[src/rtl/apb2axi_rd_engine.sv]
// Single-outstanding AXI read engine: takes one directory read request, issues AR,
// streams R beats straight into the read-data FIFO, then posts one completion entry.
module apb2axi_rd_engine #(
  parameter int AXI_ADDR_W = 64,
  parameter int AXI_DATA_W = 64,
  parameter int AXI_ID_W   = 4,
  parameter int TAG_W      = 4
) (
  input  logic                  clk,
  input  logic                  rst,
  input  logic                  req_valid,
  output logic                  req_ready,
  input  logic [AXI_ADDR_W-1:0] req_addr,
  input  logic [7:0]            req_len,
  input  logic [2:0]            req_size,
  input  logic [1:0]            req_burst,
  input  logic [TAG_W-1:0]      req_tag,
  output logic                  arvalid,
  input  logic                  arready,
  output logic [AXI_ADDR_W-1:0] araddr,
  output logic [7:0]            arlen,
  output logic [2:0]            arsize,
  output logic [1:0]            arburst,
  output logic [AXI_ID_W-1:0]   arid,
  input  logic                  rvalid,
  output logic                  rready,
  input  logic [AXI_DATA_W-1:0] rdata,
  input  logic [1:0]            rresp,
  input  logic                  rlast,
  input  logic [AXI_ID_W-1:0]   rid,
  output logic                  rdf_valid,
  input  logic                  rdf_ready,
  output logic [TAG_W-1:0]      rdf_tag,
  output logic [AXI_DATA_W-1:0] rdf_data,
  output logic                  rdf_last,
  output logic [1:0]            rdf_resp,
  output logic                  cmpl_valid,
  input  logic                  cmpl_ready,
  output logic [TAG_W-1:0]      cmpl_tag,
  output logic [1:0]            cmpl_resp,
  output logic                  cmpl_error,
  output logic [7:0]            cmpl_num_beats
);

  typedef enum logic [1:0] {IDLE, AR, DATA, CMPL} state_t;

  state_t                state, state_nxt;
  logic [AXI_ADDR_W-1:0] addr_q;
  logic [7:0]            len_q;
  logic [2:0]            size_q;
  logic [1:0]            burst_q;
  logic [TAG_W-1:0]      tag_q;
  logic [AXI_ID_W-1:0]   id_q;
  logic [7:0]            beat_cnt;
  logic [1:0]            resp_acc;
  logic                  err_q;
  logic                  beat_acc;
  logic                  beat_bad;

  function automatic logic [7:0] sat_inc8(input logic [7:0] v);
    return (v == 8'hFF) ? v : v + 8'd1;
  endfunction

  // AXI resp encodings order by severity, so the numeric max is the worst response.
  function automatic logic [1:0] resp_max(input logic [1:0] a, input logic [1:0] b);
    return (a > b) ? a : b;
  endfunction

  assign id_q     = AXI_ID_W'(tag_q);
  assign beat_acc = (state == DATA) && rvalid && rdf_ready;
  assign beat_bad = (rresp != 2'b00) || (rid != id_q) || (rlast != (beat_cnt == len_q));

  always_ff @(posedge clk or posedge rst) begin
    if (rst) begin
      state    <= IDLE;
      addr_q   <= '0;
      len_q    <= '0;
      size_q   <= '0;
      burst_q  <= '0;
      tag_q    <= '0;
      beat_cnt <= '0;
      resp_acc <= '0;
      err_q    <= 1'b0;
    end else begin
      state <= state_nxt;
      if (state == IDLE && req_valid) begin
        addr_q   <= req_addr;
        len_q    <= req_len;
        size_q   <= req_size;
        burst_q  <= req_burst;
        tag_q    <= req_tag;
        beat_cnt <= '0;
        resp_acc <= '0;
        err_q    <= 1'b0;
      end
      if (beat_acc) begin
        beat_cnt <= sat_inc8(beat_cnt);
        resp_acc <= resp_max(resp_acc, rresp);
        err_q    <= err_q | beat_bad;
      end
    end
  end

  always_comb begin
    state_nxt  = state;
    req_ready  = 1'b0;
    arvalid    = 1'b0;
    rready     = 1'b0;
    rdf_valid  = 1'b0;
    cmpl_valid = 1'b0;
    case (state)
      IDLE: begin
        req_ready = 1'b1;
        if (req_valid) state_nxt = AR;
      end
      AR: begin
        arvalid = 1'b1;
        if (arready) state_nxt = DATA;
      end
      // R flows through to the FIFO with no buffering; FIFO backpressure stalls R.
      DATA: begin
        rready    = rdf_ready;
        rdf_valid = rvalid;
        if (beat_acc && rlast) state_nxt = CMPL;
      end
      CMPL: begin
        cmpl_valid = 1'b1;
        if (cmpl_ready) state_nxt = IDLE;
      end
      default: state_nxt = IDLE;
    endcase
  end

  assign araddr         = addr_q;
  assign arlen          = len_q;
  assign arsize         = size_q;
  assign arburst        = burst_q;
  assign arid           = id_q;
  assign rdf_tag        = tag_q;
  assign rdf_data       = rdata;
  assign rdf_resp       = rresp;
  assign rdf_last       = rlast;
  assign cmpl_tag       = tag_q;
  assign cmpl_resp      = resp_acc;
  assign cmpl_error     = err_q;
  assign cmpl_num_beats = beat_cnt;

endmodule

[config.mk]
export PLATFORM = asap7
export DESIGN_NAME = apb2axi_rd_engine
export DESIGN_NICKNAME = d
export VERILOG_FILES = /design/src/rtl/apb2axi_rd_engine.sv
export SDC_FILE = /design/constraint.sdc
export NUM_CORES = 1
export LEC_CHECK = 0
export BUFFER_PORTS_ARGS = -buffer_cell BUFx2_ASAP7_75t_R
export CELL_PAD_IN_SITES_DETAIL_PLACEMENT = 0
export CELL_PAD_IN_SITES_GLOBAL_PLACEMENT = 2
export CORE_MARGIN = 2
export CORE_UTILIZATION = 24
export CORNER = BC
export CTS_BUF_LIST = BUFx8_ASAP7_75t_R BUFx16f_ASAP7_75t_R
export DETAILED_ROUTE_END_ITERATION = 10
export PLACE_DENSITY = 0.88
export SETUP_SLACK_MARGIN = 10.0
export SKIP_LAST_GASP = 1
export SYNTH_ARGS = -nofsm -noshare
export SYNTH_HDL_FRONTEND = slang
export SYNTH_SLANG_ARGS = --single-unit
[constraint.sdc]
# times in ps, capacitances in fF
create_clock -name clk -period 178 [get_ports clk]
set_input_delay 17.8 -clock clk [delete_from_list [all_inputs] [get_ports clk]]
set_output_delay 17.8 -clock clk [all_outputs]
set_load 2 [all_outputs]
Word-level counts from Yosys, hierarchy flattened
Index checks and enable logic that the tools add are counted.

$lt $le $gt $ge: 1. Bitwise gates (word level): 1. Add/subtract/negate cells: 1. Equality and inequality tests: 13. Muxes and demuxes: 18. Reductions and logical operators: 12.

Operators with widths (number): 8-bit two-way mux (3); 2-bit two-way mux (7); 2-bit inequality test, second input constant (5); 8-bit by 1-bit adder with 8-bit output, second input constant (1); 8-bit == test (1); 8-bit == test, second input constant (1); 2-bit case mux with 4 select lines (1); 1-bit two-way mux (7); 2-bit == test, second input constant (2); 1-bit logical AND (4); 4-bit inequality test (1); 2-bit AND reduction (2); 4-bit AND reduction (1); 2-bit nonzero test (2); 2-bit by 1-bit == test with 1-bit output, second input constant (1); 2-bit greater-than comparator (1); 2-bit zero test (1); 1-bit logical OR (2); 2-bit by 1-bit inequality test with 1-bit output, second input constant (1); 1-bit inequality test (1); 1-bit OR (1).

Logic and storage cells: 55. Output and inout port bits: 172. Bits in registers: 94. Input bits: 159.

Longest topological paths before layout
Gate-level depths: netlist of run 1.

Depth in word-level cells: 6. Depth in mapped cells: 7.

Worst setup path after synthesis of run 1
No wires, ideal clock.

Path kind: register -> register. From: reg beat_cnt[0], in the netlist cmpl_num_beats[0]. To: reg beat_cnt[5], in the netlist cmpl_num_beats[5]. Library setup time: 14.8 ps. Buffers on the path: 0. Cell stages (with the launch flop): 6. Data arrival time: 182.1 ps. Data required time: 163.2 ps. Setup slack: -18.9 ps. Cell sequence: DFFASRHQNx1 > OR4x2 > OR5x1 > AO21x2 > AO21x2 > NAND2x2.

Word-level cells in the longest chain between the ends: 3. Elaborated cells on any way between the ends: 6. Classes of those cells: add/sub (1); eq/ne (2); mux (2); reduce/logical (1).

Ends and longest elaborated chain: start: declaration (line 54) `logic [7:0] beat_cnt;`; start signal: assignment (line 97) `beat_cnt <= sat_inc8(beat_cnt);`; 8-bit by 1-bit adder with 8-bit output / 8-bit == test (equally long branches) (line 61) `return (v == 8'hFF) ? v : v + 8'd1;`; 8-bit two-way mux / 2-bit inequality test (equally long branches); 8-bit two-way mux / 2-bit AND reduction (equally long branches).

Several ways; a longest one is shown, not always the timed one. The select of a mux whose other input is x is not followed. A chain may end at the register's enable or synchronous reset.

Final worst setup path of run 1
From: reg beat_cnt[2], in the netlist cmpl_num_beats[2]. To: reg beat_cnt[5], in the netlist cmpl_num_beats[5].

The elaborated chain is that of the path after synthesis.

==> run metrics, run 1 <==
fill count 1346; GP Congestion 0.541; core box area ~290 µm²; Crit. path cell count 5; Root Buffer BUFx8; multi-input logic area 23.5 µm²; CTS buffer count 9; combinational family with the most area after synthesis buffers and inverters; final setup TNS -10.8 ps; Max-Cap Viols 0; Final setup viols 6; status finished with violations; crit-path cells OR4x2 -> OR5x1 -> AO21x2 -> AO21x2 -> NAND2x2; count of state elements after synthesis 94; average wire per standard cell 1.98 µm; Cell Rows just over 60; CTS max path bufs 2; Crit path largest cell delay between 40 and 50 ps; Tmin final 182 ps; Setup WS post-layout -3.60 ps; combinational share of power between 50% and 60%; total power 4.80 mW; CTS tree done; Critical Path Start cmpl_num_beats[2]$_DFFE_PP0P_; Fin Hold WS 1.65 ps; Max FO, Critical Path 3; synthesized area 70.4 µm²; P_int 3.19 mW; Initial Utilization 24.6%; failing checks setup timing; Worst EP required 210 ps; fin area 106 µm²; tightest slew margin relative to the limit 69.3%; worst skew pair latency approximately 43 ps; register area share after synthesis 50.6%; Residual DRC 0; utilization after layout between 30% and 40%; GRT Util Overall roughly 5.6%; XOR/XNOR Fraction of Synth Area roughly 2.3%; Layout area overhead 51.2%; largest net degree at the start of global routing 46; nets@finish 1098; Reg clk slew, reported paths 16 ps; Sw Share between 30% and 40%; global route overflow 0; Power Dens Cells between 40000 and 50000 mW/mm²; clk sinks 94; post-synth cell types 32; synthesized netlist cell count about 520; global-route wire length before repair 3.18 mm; Vias a little over 6k; worst setup path class reg -> reg; Final Slew Violations 0; worst hold path class in -> reg; die area 446 µm²; post-synthesis simple-gate area fraction 14.3%; CP Launch Type register; RSZ-0062 raised after global routing true; Leakage about 60 nW; Placement Setup Slack -3.54 ps; Worst setup endpoint cmpl_num_beats[5]$_DFFE_PP0P_; Boundary Pins 331; Final period util 102%; Die H 21.1 µm; worst slew pin tran 98.4 ps; crit end category register; Seq pwr share 31.2%; Compound-Gate Fraction of Synth Area 16.3%; DR vias/cell roughly 5.6; CP bufs+invs 0; R2R depth 5; sw power ~1.6 mW; skew final between 2 and 3 ps; floorplan die width roughly 21 µm; adder and majority gate portion of the synthesized area 0%; dpl cells approximately 880; Area after DPL 89.4 µm²; CP max stage cell DFFASRHQNx1; Avg Inst Size Synth 0.135 µm²; n_diodes 0; RR Endpoint cmpl_num_beats[5]$_DFFE_PP0P_; Top Family by Delay on Critical Path simple AND/OR/NAND/NOR gates; yosys warns 1; Post-DP HPWL around 1.6 mm; fmax 5.51 GHz; crit-path most repeated cell AO21x2; Worst Path Arrival 213 ps; setup slack, reg-to-reg -4 ps; DRT iter0 DRCs 55; min-delay src req_addr[40]; reg2reg start cmpl_num_beats[2]$_DFFE_PP0P_; H-Tree Depth 3; worst IR drop on VDD 10.3 mV; Post-Route WL 2.12 mm; DRT Pass-1 Iters 4; fin cells 1068; Final Hold Fails 0; IO buf count 202; layout cell share with drive strength beyond 1 66.2%; vias in the first global route 5684; DRT antenna net count 0; Clock power frac between 10 and 15%; FF+latch area 35.6 µm²
==> cell usage after synthesis <==
cell type | count | area (µm²)
INVx2 | 1 | 0.0583
AOI21x1 | 3 | 0.350
NAND2x2 | 1 | 0.146
AND2x2 | 4 | 0.350
OAI21x1 | 2 | 0.233
OA21x2 | 87 | 8.88
INVx1 | 97 | 4.24
OR5x1 | 3 | 0.350
OA211x2 | 1 | 0.117
AO221x1 | 3 | 0.437
OR3x4 | 1 | 0.131
OR4x2 | 2 | 0.233
XOR2x2 | 8 | 1.28
AO32x1 | 2 | 0.233
OR4x1 | 1 | 0.102
BUFx6f | 3 | 0.437
AND4x2 | 1 | 0.117
AO21x1 | 8 | 0.700
AND5x1 | 1 | 0.117
OR3x1 | 3 | 0.262
XNOR2x2 | 2 | 0.321
TIEHIx1 | 1 | 0.0437
BUFx2 | 94 | 6.85
NAND2x1 | 4 | 0.350
DFFASRHQNx1 | 94 | 35.6
NOR2x1 | 4 | 0.350
AO222x2 | 1 | 0.175
OAI22x1 | 1 | 0.146
AND4x1 | 1 | 0.102
AO21x2 | 2 | 0.204
OR2x2 | 81 | 7.09
AND3x1 | 4 | 0.350
==> layout by cell type, fill, tap and decap left out, drive strengths merged, types with 3 or more instances in the layout <==
cell type	n
NAND2	5
OR3	4
AND3	4
AOI21	3
TIEHI	94
XOR2	8
OA21	87
NOR2	4
BUF	420
OR4	3
OR2	81
INV	103
AO21	10
AND2	4
AO221	3
DFFASRHQN	94
OR5	3
==> power by group through the flow <==
stage,registers (mW),logic [mW],clock network (mW)
3_5_place_dp,1.53,2.51,0
5_1_grt,1.52,2.86,0.616
6_report,1.50,2.72,0.582
4_1_cts,1.51,2.64,0.595
3_3_place_gp,1.52,2.50,0
2_1_floorplan,1.52,1.82,0
==> kinds of logic after synthesis <==
group / after synthesis
buffers and inverters: 195
AND/OR/NAND/NOR: 111
AO/OA/AOI/OAI: 110
flip-flops: 94
XOR/XNOR: 10
other: 1
==> worst min path at each step <==
stage	depth (start not counted)	endpoint
6_report	3	araddr[40]$_DFFE_PP0P_
3_3_place_gp	2	arburst[0]$_DFFE_PP0P_
4_1_cts	3	araddr[40]$_DFFE_PP0P_
3_5_place_dp	2	araddr[1]$_DFFE_PP0P_
5_1_grt	3	araddr[9]$_DFFE_PP0P_
2_1_floorplan	1	cmpl_resp[1]$_DFFE_PP0P_
==> flip-flops by register name, indices dropped and copies added (netlist names) <==
name / cells
araddr: 64
arlen: 8
cmpl_num_beats: 8
arid: 4
arsize: 3
arburst: 2
cmpl_resp: 2
state: 2
cmpl_error: 1
==> per-layer routing <==
layer	up-vias	wire length, µm	global-route usage, %	part of all wire, %
M7	-	0	0	0
M6	0	13	0.407	0.61
M5	32	132	2.32	6.2
M4	207	257	3.14	12
M3	364	911	9.99	43
M2	3161	801	11.8	38
M1	2267	-	-	-
==> final cells by class <==
| type | count | share of cell area [%] |
|---|---|---|
| inverter | 98 | 4.12 |
| tap | 124 | 3.40 |
| timing repair buffer | 411 | 30.5 |
| clock inverter | 7 | 1.01 |
| sequential | 94 | 33.5 |
| multi-input combinational | 231 | 22.1 |
| clock buffer | 9 | 1.48 |
| tie | 94 | 3.86 |
==> tightest hold or removal path: stages <==
cell    delay [ps]
BUFx2           11
BUFx2           12
OA21x2          16
==> repair_timing <==
| action | 4_1_cts | 5_1_grt |
|---|---|---|
| pin swaps | 9 | 9 |
| hold buffers | 156 | 4 |
| hold endpoints to repair | 101 | 4 |
| setup endpoints to repair | 74 | 90 |
| setup buffers | 6 | 7 |
| gates resized for setup | 10 | 20 |
| cloned | 0 | 2 |
(Power assumes the default switching activity.)
==> run 2, diff against run 1 <==
CORE_UTILIZATION = 26   (was 24)
PLACE_DENSITY = 0.9   (was 0.88)
SETUP_SLACK_MARGIN = not set   (was 10.0)
clock period = 205 ps   (was 178 ps; I/O delays follow)
==> run 2 against run 1 <==
- the run now ends clean
- critical endpoint unchanged
- clock skew grew 0.31 ps
- final cell count shrank 9.8%
- sequential share of layout area grew 3.3 points
- largest power group unchanged
- critical path depth is the same
- core utilization shrank 0.76 points
- first-iteration DRC count grew 85%
- final area shrank 9.1%
- fmax shrank 5.3%
- sequential power shrank 13%
- global-route usage shrank 0.14 points
- sequential cell count is the same
- non-clock buffer count shrank 101
==> run metrics, run 2 (synthesis results as in run 1) <==
clk sinks 94 (unchanged); worst slew pin tran 106 ps (+7.84 ps); Top Family by Delay on Critical Path simple AND/OR/NAND/NOR gates; DRT Pass-1 Iters 4 (unchanged); status finished, final reports clean; GP Congestion 0.563 (+4.0%); Residual DRC 0 (unchanged); vias in the first global route 5080 (-11%); nets@finish 997 (-9.2%); largest net degree at the start of global routing 33 (-28%); final setup TNS 0 ps (+10.8 ps); tightest slew margin relative to the limit 66.8% (-2.5 points); crit-path cells OR4x2 -> OR5x1 -> AO21x2 -> AO21x2 -> NAND2x2; Worst EP required 235 ps (+25 ps); crit-path most repeated cell AO21x2; die area 418 µm² (-6.3%); Reg clk slew, reported paths 17 ps (about the same); CTS tree done; fmax 5.21 GHz (-5.3%); Power Dens Cells 41000 mW/mm² (-9.1%); Final Slew Violations 0 (unchanged); n_diodes 0 (unchanged); Leakage 51.5 nW (-14%); Final Hold Fails 0 (unchanged); CP bufs+invs 0 (unchanged); Cell Rows 60 (-3.2%); Post-Route WL 1.92 mm (-9.5%); Tmin final 192 ps (+10.2 ps); max reg flops 64 (unchanged); floorplan die width 20.5 µm (-3.2%); Final setup viols 0 (-6); most frequent cells in the layout BUFx2, INVx1, DFFASRHQNx1, TIEHIx1, OA21x2; fin area 96.8 µm² (-9.1%); Initial Utilization 26.6% (+1.9 points); Post-DP HPWL 1.50 mm (-5.2%); CP max stage cell DFFASRHQNx1; global-route wire length before repair 2.86 mm (-10%); Placement Setup Slack 15.2 ps (+18.8 ps); global route overflow 0 (unchanged); Vias 5484 (-9.1%); core box area 265 µm² (-7.2%); worst IR drop on VDD 10.1 mV (-2.0%); RSZ-0062 raised after global routing false; Worst Path Arrival 222 ps (+9 ps); Max FO, Critical Path 4 (+1); most common cell after layout, fill and taps aside BUFx2; CTS buffer count 9 (unchanged); IO buf count 202 (unchanged); worst skew pair latency 42 ps (about the same); Max-Cap Viols 0 (unchanged); crit end category register; GRT Util Overall 5.42% (-0.14 points); DR vias/cell 5.69 (+0.84%); worst setup path class reg -> reg; Final period util 93.5% (-8.5 points); DRT antenna net count 0 (unchanged); Setup WS post-layout 13.2 ps (+16.8 ps); worst hold path class in -> reg; Boundary Pins 331 (unchanged); Root Buffer BUFx8; Setup Buffers After CTS 0 (-6); layout cell share with drive strength beyond 1 61.8% (-4.4 points); CTS max path bufs 2 (unchanged); Layout area overhead 37.4%; CP Launch Type register; Crit path largest cell delay 51 ps (+3 ps); average wire per standard cell 1.99 µm (+0.37%); skew final 2.86 ps (+0.309 ps); H-Tree Depth 3 (unchanged); fill count 1263 (-6.2%); DRT iter0 DRCs 102 (+85%); Area after DPL 87.8 µm² (-1.8%); Die H 20.5 µm (-3.2%)
run 2: final timing paths:
kind,start,to,slack (ps),depth (start not counted)
max,cmpl_num_beats[2]$_DFFE_PP0P_,cmpl_num_beats[5]$_DFFE_PP0P_,13,5
min,req_addr[38],araddr[38]$_DFFE_PP0P_,2,3
max reg2reg,cmpl_num_beats[2]$_DFFE_PP0P_,cmpl_num_beats[5]$_DFFE_PP0P_,13,5
min reg2reg,cmpl_num_beats[7]$_DFFE_PP0P_,cmpl_num_beats[7]$_DFFE_PP0P_,51,1
max in group asynchronous,rst,araddr[7]$_DFFE_PP0P_,131,4
min in group asynchronous,rst,araddr[16]$_DFFE_PP0P_,11,3
run 2: through the flow:
step / utilization, % / instances / hold slack [ps] / power (mW)
after detailed placement: 33.1 / 860 / 37.0 / 3.45
after floorplan: - / 614 / 25.1 / 2.90
after CTS: 36.4 / 960 / 0.587 / 4.02
after global placement: 33.1 / 860 / 36.9 / 3.44
final: 36.5 / 963 / 2.28 / 3.97
after global routing: 36.5 / 963 / 0.245 / 4.13
run 2: per-layer routing:
| metal | share of wire [%] | global-route usage, % | routed length [µm] | vias up |
|---|---|---|---|---|
| M7 | 0 | 0 | 0 | - |
| M6 | 0.16 | 0.175 | 3 | 0 |
| M5 | 6.4 | 2.16 | 122 | 22 |
| M4 | 13 | 3.12 | 255 | 201 |
| M3 | 41 | 9.62 | 790 | 358 |
| M2 | 39 | 11.9 | 743 | 2838 |
| M1 | - | - | - | 2065 |
run 2: report_power, final:
part	total (mW)	switching, mW	leakage (nW)	internal (mW)
logic	2.13	0.930	38.1	1.20
clock network	0.525	0.265	2.06	0.261
registers	1.31	0.127	11.3	1.18
run 2: cell type report:
type	instances	area, µm²	area share, %
Tie cell	94	4.11	4.25
Inverter	98	4.32	4.46
Multi-Input combinational cell	231	23.2	24.0
Clock inverter	5	0.700	0.723
Sequential cell	94	35.6	36.8
Timing Repair Buffer	310	23.4	24.2
Clock buffer	11	1.92	1.99
Tap cell	120	3.50	3.62
run 2: worst reg2reg max path: stages (launching register included):
cell	delay, ps
DFFASRHQNx1	51
OR4x2	36
OR5x1	41
AO21x2	24
AO21x2	21
NAND2x2	9
run 2: repair_timing:
action,4_1_cts,5_1_grt
endpoints found under the hold margin,91,3
resized for setup,0,0
hold buffers,84,3
==> run 3, diff against run 2 <==
PLACE_DENSITY = 0.85   (was 0.9)
==> run 3 against run 2 <==
- worst hold slack worse by 0.11 ps
- clock skew down 0.18 ps
- routed wire length up 1.2%
- sequential power about the same
- first-iteration DRC count up 25%
- setup slack better by 1.2 ps
- non-clock buffer count down 6
- register-to-register slack about the same
- sequential cell count unchanged
- via count down 1.3%
- clock-buffer cell count down 1
- die area unchanged
==> run metrics, run 3 (synthesis results as in run 1) <==
Residual DRC 0 (unchanged); worst skew pair latency 42 ps (about the same); Max FO, Critical Path 4 (unchanged); final setup TNS 0 ps (unchanged); Tmin final 191 ps (-1.16 ps); setup slack, reg-to-reg 14 ps (about the same); GRT Util Overall 5.59% (+0.17 points); DR vias/cell 5.66 (-0.55%); Worst Path Arrival 221 ps (about the same); Initial Utilization 26.6% (unchanged); Reg clk slew, reported paths 16 ps (about the same); Crit path largest cell delay 51 ps (about the same); layout cell share with drive strength beyond 1 61.4% (-0.44 points); Final Slew Violations 0 (unchanged); CTS max path bufs 2 (unchanged); Max-Cap Viols 0 (unchanged); Cell Rows 60 (unchanged); n_diodes 0 (unchanged); sw power 1.29 mW (-2.1%); P_int 2.60 mW (-1.6%); core box area 265 µm² (unchanged); max layer used M6; Worst EP required 235 ps (about the same); clk sinks 94 (unchanged); dpl cells 856 (-0.47%); die area 418 µm² (unchanged); total power 3.90 mW (-1.8%); CP max stage cell DFFASRHQNx1; Post-DP HPWL 1.47 mm (-1.6%); worst setup path class reg -> reg; worst IR drop on VDD 10.4 mV (+2.4%); WL M4 278 µm (+9.0%); Die H 20.5 µm (unchanged); status finished, final reports clean; Root Buffer BUFx8; floorplan die width 20.5 µm (unchanged); Post-Route WL 1.94 mm (+1.2%); worst slew pin tran 97.2 ps (-9.02 ps); reg2reg start cmpl_num_beats[2]$_DFFE_PP0P_; most common cell after layout, fill and taps aside BUFx2; tightest slew margin relative to the limit 69.6% (+2.8 points); max reg flops 64 (unchanged); skew final 2.68 ps (-0.178 ps); RSZ-0062 raised after global routing false; Power Dens Cells 40800 mW/mm² (-0.54%); IO buf count 202 (unchanged); crit-path most repeated cell AO21x2; Critical Path Start cmpl_num_beats[2]$_DFFE_PP0P_; Vias 5414 (-1.3%); CTS tree done; crit end category register; global route overflow 0 (unchanged); fmax 5.25 GHz (+0.61%); Final Hold Fails 0 (unchanged); Clock power frac 12.2% (-1.0 points); most frequent cells in the layout BUFx2, INVx1, DFFASRHQNx1, TIEHIx1, OA21x2; H-Tree Depth 3 (unchanged); RR Endpoint cmpl_num_beats[5]$_DFFE_PP0P_; Layout area overhead 35.7%; Leakage 50.7 nW (-1.6%); fin cells 956 (-0.73%); CP Launch Type register; largest net degree at the start of global routing 44 (+33%); global-route wire length before repair 2.95 mm (+3.0%); DRT iter0 DRCs 127 (+25%); Final period util 93.0% (-0.57 points); Final setup viols 0 (unchanged); worst hold path class in -> reg; Boundary Pins 331 (unchanged); DRT Pass-1 Iters 4 (unchanged); CTS buffer count 9 (unchanged); average wire per standard cell 2.03 µm (+1.9%); nets@finish 991 (-0.60%); M3 Wirelength 759 µm (-3.9%); Worst setup endpoint cmpl_num_beats[5]$_DFFE_PP0P_; Fin Hold WS 2.18 ps (-0.106 ps); Seq pwr share 33.7% (+0.8 points); crit-path cells OR4x2 -> OR5x1 -> AO21x2 -> AO21x2 -> NAND2x2; Setup Buffers After CTS 0 (unchanged); DRT antenna net count 0 (unchanged); GP Congestion 0.546 (-3.0%); Setup WS post-layout 14.4 ps (+1.16 ps); post-CTS sizing 0 (unchanged); Placement Setup Slack 17.2 ps (+1.99 ps); vias in the first global route 5160 (+1.6%); Sw Share 33.2% (-0.11 points); R2R depth 5 (unchanged); combinational share of power 54.0% (+0.2 points); M2 Wirelength 765 µm (+3.0%)
-- run 3: cell types whose count changed in the layout (fill, tap and decap cells not counted), sizes merged --
cell	before	now
INV	102	103
BUF	321	314
CKINVDC	1	0
-- run 3: worst min path at each step --
stage	start	to	slack [ps]	depth (start not counted)
finish	req_addr[5]	araddr[5]$_DFFE_PP0P_	2	3
global route	req_addr[11]	araddr[11]$_DFFE_PP0P_	0.6	3
CTS	req_addr[56]	araddr[56]$_DFFE_PP0P_	0.8	3
floorplan	rresp[1]	cmpl_resp[1]$_DFFE_PP0P_	25	1
global placement	rst	araddr[27]$_DFFE_PP0P_	29	2
detailed placement	rst	arburst[1]$_DFFE_PP0P_	29	2
-- run 3: metrics by stage --
step                instance area, µm²  utilization [%]
CTS                               95.5             36.0
global route                      95.5             36.0
floorplan                         74.5                -
detailed placement                87.3             32.9
finish                            95.5             36.0
global placement                  87.3             32.9
-- run 3: layout make-up --
type	instances	area, µm²
multi-input cells	231	23.2
flip-flops and latches	94	35.6
inverters	98	4.32
clock inverters	5	0.321
tie cells	94	4.11
repair buffers	304	22.7
fillers	1311	170
well taps	120	3.50
clock buffers	10	1.75
-- run 3: power by group through the flow --
stage	sequential, mW	clock [mW]	combinational (mW)
after floorplan	1.32	0	1.57
after global placement	1.33	0	2.09
after detailed placement	1.33	0	2.10
after CTS	1.32	0.493	2.14
after global routing	1.33	0.511	2.23
final	1.31	0.477	2.11
-- run 3: repair_timing --
| action | in CTS | in global routing |
|---|---|---|
| setup endpoints to repair | 0 | 0 |
| hold buffers | 85 | 0 |
| hold endpoints to repair | 93 | 0 |
-- run 3: layer usage --
metal | up-vias | track usage [%]
M1 | 2052 | -
M7 | - | 0
M2 | 2808 | 12.3
M3 | 329 | 9.52
M6 | 0 | 0.175
M5 | 22 | 2.29
M4 | 203 | 3.63
-- run 3: worst max-delay path, delay by kind of cell (launching register included) --
family,cells,cell delay [ps]
compound gates,2,43
simple gates,3,84
flops,1,51
